<file path="src/rtl/rtl_seq_mul.sv">
// Multi-cycle unsigned shift-add multiplier: one multiplier bit retired per clock.
// Optional macro RTL_SEQ_MUL_EARLY_DONE_EN finishes as soon as the remaining multiplier bits are zero.
module rtl_seq_mul #(
  parameter int SIZE1 = 8,
  parameter int SIZE2 = 8,
  parameter int AREA  = SIZE1 * 3,
  parameter int DELAY = SIZE2
) (
  input  logic                   clk,
  input  logic                   reset,
  input  logic                   start,
  input  logic [SIZE1-1:0]       in1,
  input  logic [SIZE2-1:0]       in2,
  output logic                   busy,
  output logic                   done,
  output logic [SIZE1+SIZE2-1:0] out
);
  localparam int PW = SIZE1 + SIZE2;
  localparam int CW = $clog2(SIZE2 + 1);

  // AREA and DELAY are mapper cost figures; they only need to be sane.
  if (SIZE1 < 1 || SIZE2 < 1 || AREA < 0 || DELAY < 0) begin : g_bad_param
    $error("rtl_seq_mul: invalid parameter set");
  end

  typedef enum logic [1:0] {IDLE, CALC, DONE} state_t;

  state_t          state, state_n;
  logic [PW-1:0]   a, acc, acc_n;
  logic [SIZE2-1:0] b, b_n;
  logic [CW-1:0]   cnt, cnt_n;
  logic            last, accept;

  always_comb begin
    acc_n  = acc + (b[0] ? a : '0);
    b_n    = b >> 1;
    cnt_n  = cnt + 1'b1;
`ifdef RTL_SEQ_MUL_EARLY_DONE_EN
    last   = (cnt_n == CW'(SIZE2)) || (b_n == '0);
`else
    last   = (cnt_n == CW'(SIZE2));
`endif
    accept = start && (state != CALC);
  end

  always_ff @(posedge clk or posedge reset) begin
    if (reset) state <= IDLE;
    else       state <= state_n;
  end

  always_comb begin
    state_n = state;
    case (state)
      IDLE:    if (start) state_n = CALC;
      CALC:    if (last)  state_n = DONE;
      DONE:    state_n = start ? CALC : IDLE;
      default: state_n = IDLE;
    endcase
  end

  // Product register only updates on the final CALC edge, so partial sums never leak.
  always_ff @(posedge clk or posedge reset) begin
    if (reset) begin
      a   <= '0;
      b   <= '0;
      acc <= '0;
      cnt <= '0;
      out <= '0;
    end else if (accept) begin
      a   <= PW'(in1);
      b   <= in2;
      acc <= '0;
      cnt <= '0;
    end else if (state == CALC) begin
      a   <= a << 1;
      b   <= b_n;
      acc <= acc_n;
      cnt <= cnt_n;
      if (last) out <= acc_n;
    end
  end

  assign busy = (state == CALC);
  assign done = (state == DONE);

endmodule

</file>
<file path="config.mk">
export PLATFORM = ihp-sg13g2
export DESIGN_NAME = rtl_seq_mul
export DESIGN_NICKNAME = d
export VERILOG_FILES = /design/src/rtl/rtl_seq_mul.sv
export SDC_FILE = /design/constraint.sdc
export NUM_CORES = 1
export LEC_CHECK = 0
export ABC_AREA = 1
export BUFFER_PORTS_ARGS = -buffer_cell sg13g2_buf_2
export CORE_ASPECT_RATIO = 1.1
export CORE_UTILIZATION = 25
export DETAILED_ROUTE_END_ITERATION = 10
export SETUP_SLACK_MARGIN = 0.1
export SLEW_MARGIN = 5
export SYNTH_ARGS = -nofsm -noshare
export SYNTH_HDL_FRONTEND = slang
export SYNTH_SLANG_ARGS = --single-unit
</file>
<file path="constraint.sdc">
create_clock -name clk -period 1.68 [get_ports clk]
set_input_delay 0.168 -clock clk [delete_from_list [all_inputs] [get_ports clk]]
set_output_delay 0.168 -clock clk [all_outputs]
set_load 0.02 [all_outputs]
</file>
Word-level counts from Yosys, hierarchy flattened
Cells that the tools add are included.
W data, S select, Z words.

word-level totals
  flip-flop bits (word level) = 62
  output and inout port bits = 18

cells by class
  add/sub/neg operators = 2
  equality and inequality tests = 6
  muxes and demuxes = 13
  bitwise operators = 1
  reductions and logical operators = 5

operators with widths
  cell                   number
  $mux W16               5
  $add A16 B16 Y16       1
  $mux W8                2
  $mux W4                2
  $pmux W2 S3            1
  $add A4 B1 Y4 const B  1
  $eq A4 B4 Y1 const B   1
  $mux W2                2
  $ne A2 B1 Y1 const B   2
  $reduce_and A3 Y1      1
  $eq A2 B1 Y1 const B   1
  $eq A2 B2 Y1 const B   1
  $logic_not A2 Y1       1
  $ne A2 B2 Y1 const B   1
  $reduce_and A2 Y1      1
  $reduce_bool A2 Y1     1
  $logic_and A1 B1 Y1    1
  $mux W1                1
  $not A1 Y1             1

Longest topological paths before layout
Gate-level depths: netlist (run 1).

  depth in word-level cells = 4
  depth in mapped cells = 22

Worst setup path after synthesis (run 1)
OpenSTA, ideal clock, no wires.

  kind = flip-flop to flip-flop
  from = register b[0]
  to = register out[14]
  setup time = 0.117 ns
  data arrival time = 1.561 ns
  data required time = 1.563 ns
  slack = 0.002 ns
  stages on the path, launching flop included = 22
  buffers on the path = 1
  period minus slack after synthesis = 1.678 ns
  path through = dfrbpq_1 > buf_8 > nand3_1 > o21ai_1 > nand2_2 > nand3_1 > nand3_1 > nand2_2 > nand2_2 > nand3_1 > nand3_1 > nand2_2 > nand2_2 > nand2_2 > nand2_2 > nand2_2 > nand3_1 > nand2_2 > nand2_1 > nand2b_2 > nand3_1 > nand2_1

between the ends
  word-level cells in the longest chain between the ends = 2

RTL lines
  what                    RTL line  RTL
  from (decl)             30        logic [SIZE2-1:0] b, b_n;
  from (signal assigned)  71        b <= in2;
  from (signal assigned)  76        b <= b_n;
  $mux W16                35        acc_n = acc + (b[0] ? a : '0);
  $add A16 B16 Y16        35
  to (signal assigned)    79        if (last) out <= acc_n;
  to (decl)               16        output logic [SIZE1+SIZE2-1:0] out

Every way passes these cells.
A chain may end at the register's enable or synchronous reset.

Worst setup path after layout (run 1)
  from = register b[0]
  to = register out[4]

Same word-level chain as after synthesis.

==> flow_summary.json, run 1 <==
{
  "number_of_iterations_in_the_first_detailed_routing_pass": 4,
  "netlist.area_leader.share": 0.529,
  "comb_power_share": 0.242,
  "final_core_util": 0.331,
  "yosys-mux-area-fraction": 0.00316,
  "preCtsSetupSlack_ns": -0.0472,
  "total_power_uw": 6600,
  "grt_first_pass_wirelength_um": 18200,
  "worst_slack_ns": -0.0684,
  "worst_setup_path_endpoint": "out[4]$_DFFE_PP0P_",
  "clkLatencyLatePin_ns": 0.29,
  "io-pin-count": 37,
  "detailroute.wirelength.metal4_um": 498,
  "max-cap-violations": 0,
  "yosys.area_share.xor_xnor": 0.0253,
  "post_synth_and_or_nand_nor_area_fraction": 0.256,
  "synthDominantAreaCellType": "sg13g2_dfrbpq_1",
  "tritoncts_clock_tree": "built",
  "syn_inst": 379,
  "post_synth_most_frequent_cells": "sg13g2_nand2_1 (98), sg13g2_dfrbpq_1 (62), sg13g2_o21ai_1 (50)",
  "post_route_cells_drive_above_1_share": 0.181,
  "grt_antenna_before_repair": 0,
  "p_sw_uw": 1750,
  "worst_r2r_endpoint": "out[4]$_DFFE_PP0P_",
  "antenna_cells_inserted": 0,
  "setup_repair_after_global_routing_missed_its_margin": "yes",
  "worst-r2r-cell-count": 18,
  "cp-end-kind": "register",
  "globalplace.congestion": 0.497,
  "cp_cell_sequence": "nand3_1, nor2b_1, nand2_2, nand3_1, nand3_1, buf_1, buf_1, buf_1, buf_1, buf_1, buf_1, buf_1, buf_1, buf_1, buf_1, buf_1, nand3b_1, o21ai_1",
  "critical-path-top-cell-by-count": "sg13g2_buf_1",
  "cts-root-to-sink-buffers": 2,
  "fp.dieH_um": 194,
  "die_area_um2": 34800,
  "routed-wl-metal3_um": 4950,
  "core_area_um2": 22300,
  "remaining_drc_errors": 0,
  "fanout_violations": 1,
  "grt_start_max_net_pins": 17,
  "routedLengthmetal2_um": 6060,
  "min_path_cells": 3,
  "synthFlopType": "sg13g2_dfrbpq_1",
  "status": "finished, violations left",
  "power.density_nw_per_um2": 894,
  "totalWireLength_um": 11500,
  "synth-warning-count": 1,
  "ff2ff_setup_slack_ns": -0.07,
  "yosysSeqAreaShare": 0.529,
  "synth.cell_area_um2": 5750,
  "cts_htree_levels": 4,
  "failed_checks": "fanout limit, setup timing",
  "initial_drc_count": 118,
  "worst_setup_path_startpoint": "b[0]$_DFFE_PP0P_",
  "placedCellCount": 461,
  "critPathArrivalTime_ns": 1.91,
  "regToRegStartpoint": "b[0]$_DFFE_PP0P_",
  "io_buffers": 36,
  "setup_viol": 12,
  "slowest_stage": "sg13g2_dfrbpq_2",
  "global_route.overflow_total": 0,
  "synth_compound_gate_area_share": 0.114,
  "timing.critical_path.from_type": "register",
  "max_transition_viols_final": 0,
  "pwr-share-seq": 0.462,
  "n_tap_cell": 0,
  "worst_ep_required_time_ns": 1.84,
  "power_leakage_uw": 0.977,
  "yosys-top-cells-area": "sg13g2_dfrbpq_1 (53%), sg13g2_nand2_1 (12%), sg13g2_o21ai_1 (7.9%)",
  "final_cells": 514,
  "floorplan.rows": 41,
  "hold_class": "primary input to register",
  "routed-via-count": 2883,
  "cts.sink_count": 62,
  "drt-vias-per-instance": 5.61,
  "irDropWorstVdd_uv": 6280,
  "timing.fmax_ghz": 0.572,
  "clock_buffer_count_from_cts": 17,
  "die-width_um": 180,
  "finalNetCount": 533,
  "wl_per_cell_um": 22.4,
  "final_min_period_over_clock_period": 1.04,
  "hold_slack_ns": 0.0576,
  "grt_pass1_vias": 2936,
  "power.clock.fraction": 0.296,
  "dominant_combinational_cell_family_by_area_after_synthesis": "simple AND/OR/NAND/NOR gates",
  "synthMostInstantiatedCell": "sg13g2_nand2_1",
  "tightest_slew_ns": 0.302,
  "internal-power_uw": 4850,
  "hold_viol": 0,
  "critPathMaxStageDelay_ns": 0.21,
  "drtAntennaViolNets": 0,
  "critical_path_class": "register to register",
  "worst_path_maximum_fanout": 7,
  "synth.lib_cells_used.distinct": 22,
  "synth_nets": 398,
  "clk_pin_slew_worst_paths_ns": 0.03,
  "fin_crit_ns": 1.75,
  "avgSynthCellArea_um2": 15.2,
  "clock_skew_ns": 0.00613,
  "ys_seq_elements": 62,
  "clock-root-buffer": "sg13g2_buf_8",
  "area.growth.synth_to_final_pct": 28.5,
  "max-slew-margin-rel": 0.879,
  "hpwlAfterDp_um": 8590,
  "start_util": 0.257,
  "p_sw_frac": 0.265,
  "grt_util_all_layers": 0.0467,
  "count_of_hold_buffers_inserted_by_post_cts_repair": 0
}
[per-stage QoR]
| stage | area (um2) | setup TNS (ns) |
|---|---|---|
| 2_1_floorplan | 5750 | 0 |
| 3_3_place_gp | 6320 | 0 |
| 3_5_place_dp | 6320 | -0.134 |
| 4_1_cts | 7290 | 0 |
| 5_1_grt | 7380 | -3.25 |
| 6_report | 7380 | -0.452 |
[layout by cell type (no fill, tap or decap), drive strengths merged]
cell type | Yosys | final
nor2 | 14 | 14
nand3 | 29 | 29
xor2 | 2 | 2
buf | 13 | 146
nand2b | 5 | 5
nand3b | 2 | 2
xnor2 | 8 | 8
a21o | 3 | 3
inv | 42 | 44
dfrbpq | 62 | 62
a21oi | 18 | 18
o21ai | 50 | 50
nand2 | 113 | 113
nor2b | 7 | 7
nor3 | 10 | 10
mux2 | 1 | 1
[cells by family (layout without fill, tap and decap cells)]
| family | Yosys count | count (layout) |
|---|---|---|
| xor+xnor | 10 | 10 |
| compound gates | 71 | 71 |
| buf+inv | 55 | 190 |
| simple gates | 180 | 180 |
| mux | 1 | 1 |
| flops | 62 | 62 |
[power by group through the flow]
stage,registers (uW),clock network (uW),logic (uW)
finish,3050,1950,1600
detailed placement,3060,0,1550
global placement,3040,0,1510
CTS,3060,1980,1590
floorplan,3080,0,1030
global route,3100,2050,1810
[area by class of cell]
type / count / area, um2
Sequential cell: 62 / 3040
Clock buffer: 17 / 749
Fill cell: 1471 / 14900
Timing Repair Buffer: 129 / 1020
Multi-Input combinational cell: 262 / 2330
Clock inverter: 2 / 10.9
Inverter: 42 / 234
[layer usage]
layer	part of all wire	vias up	GRT usage
Metal1	-	1539	-
Metal2	0.53	1270	0.116
Metal5	0	-	0
Metal3	0.43	74	0.0738
Metal4	0.043	0	0.00129
[worst max-delay path, delay by kind of cell, from the launching register on]
family | cells | cell delay, ns
compound gates | 1 | 0.12
flops | 1 | 0.21
simple gates | 6 | 0.57
buf+inv | 11 | 0.71
[how the worst min path moves through the flow]
| stage | start | to | slack (ns) |
|---|---|---|---|
| floorplan | cnt[2]$_DFFE_PP0P_ | cnt[2]$_DFFE_PP0P_ | 0.26 |
| global placement | cnt[2]$_DFFE_PP0P_ | cnt[2]$_DFFE_PP0P_ | 0.28 |
| detailed placement | a[8]$_DFFE_PP0P_ | a[8]$_DFFE_PP0P_ | 0.28 |
| CTS | in1[0] | a[0]$_DFFE_PP0P_ | 0.05 |
| global route | in2[7] | b[7]$_DFFE_PP0P_ | 0.04 |
| finish | in1[0] | a[0]$_DFFE_PP0P_ | 0.06 |
[registers in the layout, summed over array words and instances, names as in the netlist]
signal  count
state       2
b           8
out        16
acc        16
a          16
cnt         4
[what timing repair did]
item                       in CTS  in global routing
gates resized for setup         7                 11
setup endpoints to repair      10                 22
setup buffers                  26                  8
gates cloned                    0                  0
hold endpoints to repair        0                  0
pin swaps                       4                  8
Power figures use the tool's default switching activity.
==> inputs of run 2 (changes only) <==
Settings changed: CORE_ASPECT_RATIO 1.1 to 1.75, SETUP_SLACK_MARGIN 0.1 to 0.4.
==> run 2 against run 1 <==
Against the previous run:
- first-iteration DRC count is 6.8% higher
- fmax is 5.6% lower
- clock power hardly changed
- via count is 1.2% higher
- non-clock buffer count is 6 higher
- the run still ends with fanout limit, setup timing unresolved
==> flow_summary.json, run 2 (same netlist as run 1, synthesis figures left out) <==
{
  "power_leakage_uw": 0.977,
  "clock_skew_ns": 0.00992,
  "grt_start_max_net_pins": 17,
  "drt-vias-per-instance": 5.61,
  "fin_setup_tns_ns": -1.87,
  "fp.dieH_um": 236,
  "global_route.overflow_total": 0,
  "comb_power_share": 0.252,
  "fin_crit_ns": 1.85,
  "p_sw_uw": 1770,
  "grt_pass1_vias": 2952,
  "layout.cells.most_common": "sg13g2_nand2_1",
  "failed_checks": "fanout limit, setup timing",
  "worst_ep_required_time_ns": 1.84,
  "totalWireLength_um": 11800,
  "internal-power_uw": 4880,
  "final_core_util": 0.334,
  "hold_class": "primary input to register",
  "io-pin-count": 37,
  "grt_first_pass_wirelength_um": 18600,
  "remaining_drc_errors": 0,
  "critical_path_class": "register to register",
  "preCtsSetupSlack_ns": -0.119,
  "routed-via-count": 2918,
  "final_cell_mix": "sg13g2_nand2_1 (91), sg13g2_buf_1 (85), sg13g2_dfrbpq_1 (61)",
  "die_area_um2": 35200,
  "min_path_cells": 3,
  "setup_repair_after_global_routing_missed_its_margin": "yes",
  "clkLatencyLatePin_ns": 0.30,
  "cts.sink_count": 62,
  "max-slew-margin-rel": 0.885,
  "core_area_um2": 22500,
  "die-width_um": 150,
  "area.growth.synth_to_final_pct": 30.3,
  "worst-r2r-cell-count": 20,
  "tightest_slew_ns": 0.288,
  "hpwlAfterDp_um": 8840,
  "setup_viol": 16,
  "max_transition_viols_final": 0,
  "hold_viol": 0,
  "timing.fmax_ghz": 0.540,
  "status": "finished, violations left",
  "globalplace.congestion": 0.499,
  "antenna_cells_inserted": 0,
  "pwr-share-seq": 0.456,
  "initial_drc_count": 126,
  "post_route_cells_drive_above_1_share": 0.204,
  "worst_slack_ns": -0.173,
  "grt_util_all_layers": 0.0484,
  "timing.critical_path.from_type": "register",
  "power.density_nw_per_um2": 889,
  "clock-root-buffer": "sg13g2_buf_8",
  "finalNetCount": 539,
  "power.clock.fraction": 0.293,
  "critPathArrivalTime_ns": 2.01,
  "final_min_period_over_clock_period": 1.10,
  "wl_per_cell_um": 22.8,
  "fanout_violations": 1,
  "clock_buffer_count_from_cts": 17,
  "floorplan.rows": 52,
  "drtAntennaViolNets": 0,
  "io_buffers": 36,
  "cp-end-kind": "register",
  "irDropWorstVdd_uv": 8480,
  "cts-root-to-sink-buffers": 2,
  "hold_slack_ns": 0.0513,
  "clk_pin_slew_worst_paths_ns": 0.03,
  "worst_path_maximum_fanout": 7,
  "p_sw_frac": 0.266,
  "max-cap-violations": 0,
  "number_of_iterations_in_the_first_detailed_routing_pass": 4,
  "n_tap_cell": 0,
  "tritoncts_clock_tree": "built",
  "grt_antenna_before_repair": 0,
  "layout_top_registers": "a x16, acc x16, out x16",
  "start_util": 0.256,
  "cts_htree_levels": 4
}
## run 2: repair_timing
action	in CTS	in global routing
gates resized for setup	11	22
setup buffers	30	5
pin swaps	5	10
hold buffers	0	0
setup endpoints to repair	21	38
## run 2: worst paths after layout
check	start	endpoint	slack, ns
max	b[0]$_DFFE_PP0P_	out[4]$_DFFE_PP0P_	-0.17
min	in2[7]	b[7]$_DFFE_PP0P_	0.05
max reg2reg	b[0]$_DFFE_PP0P_	out[4]$_DFFE_PP0P_	-0.17
min reg2reg	out[10]$_DFFE_PP0P_	out[10]$_DFFE_PP0P_	0.28
max in group asynchronous	reset	b[6]$_DFFE_PP0P_	1.01
min in group asynchronous	reset	a[13]$_DFFE_PP0P_	0.14
## run 2: cell type report
cell class                 instances  area, um2
fill                            1492      15000
sequential                        62       3040
multi-input combinational        262       2350
timing repair buffer             135       1100
clock buffer                      17        749
inverter                          42        241
clock inverter                     2       10.9
## run 2: through the flow
| stage | total power, uW | instance area [um2] | std cells |
|---|---|---|---|
| 2_1_floorplan | 4110 | 5760 | 379 |
| 3_3_place_gp | 4560 | 6360 | 466 |
| 3_5_place_dp | 4620 | 6360 | 466 |
| 4_1_cts | 6650 | 7380 | 515 |
| 5_1_grt | 7030 | 7490 | 520 |
| 6_report | 6650 | 7490 | 520 |
## run 2: routing by layer
layer   track usage  vias to the layer above  wire length, um
Metal4      0.00217                        3              426
Metal1            -                     1557                -
Metal3       0.0708                       76             4740
Metal5            0                        -               21
Metal2        0.126                     1282             6650
## run 2: worst max-delay path, cell delays in order (launching register included)
cell             delay (ns)
sg13g2_dfrbpq_2        0.22
sg13g2_buf_1           0.09
sg13g2_buf_1           0.08
sg13g2_inv_2           0.05
sg13g2_nor3_1          0.11
sg13g2_inv_1           0.06
sg13g2_nand3_1         0.07
sg13g2_buf_1           0.08
sg13g2_buf_1           0.06
sg13g2_buf_1           0.06
sg13g2_buf_1           0.07
sg13g2_buf_2           0.07
sg13g2_buf_2           0.07
sg13g2_buf_2           0.07
sg13g2_buf_1           0.06
sg13g2_buf_1           0.06
sg13g2_buf_1           0.06
sg13g2_buf_2           0.07
sg13g2_a21oi_2         0.05
sg13g2_nand3b_1        0.16
sg13g2_o21ai_1         0.12
## run 2: power groups by stage
stage / Clock, uW / Combinational, uW / Sequential, uW
2_1_floorplan: 0 / 1030 / 3080
3_3_place_gp: 0 / 1530 / 3040
3_5_place_dp: 0 / 1570 / 3050
4_1_cts: 1970 / 1640 / 3040
5_1_grt: 2050 / 1890 / 3080
6_report: 1950 / 1670 / 3030
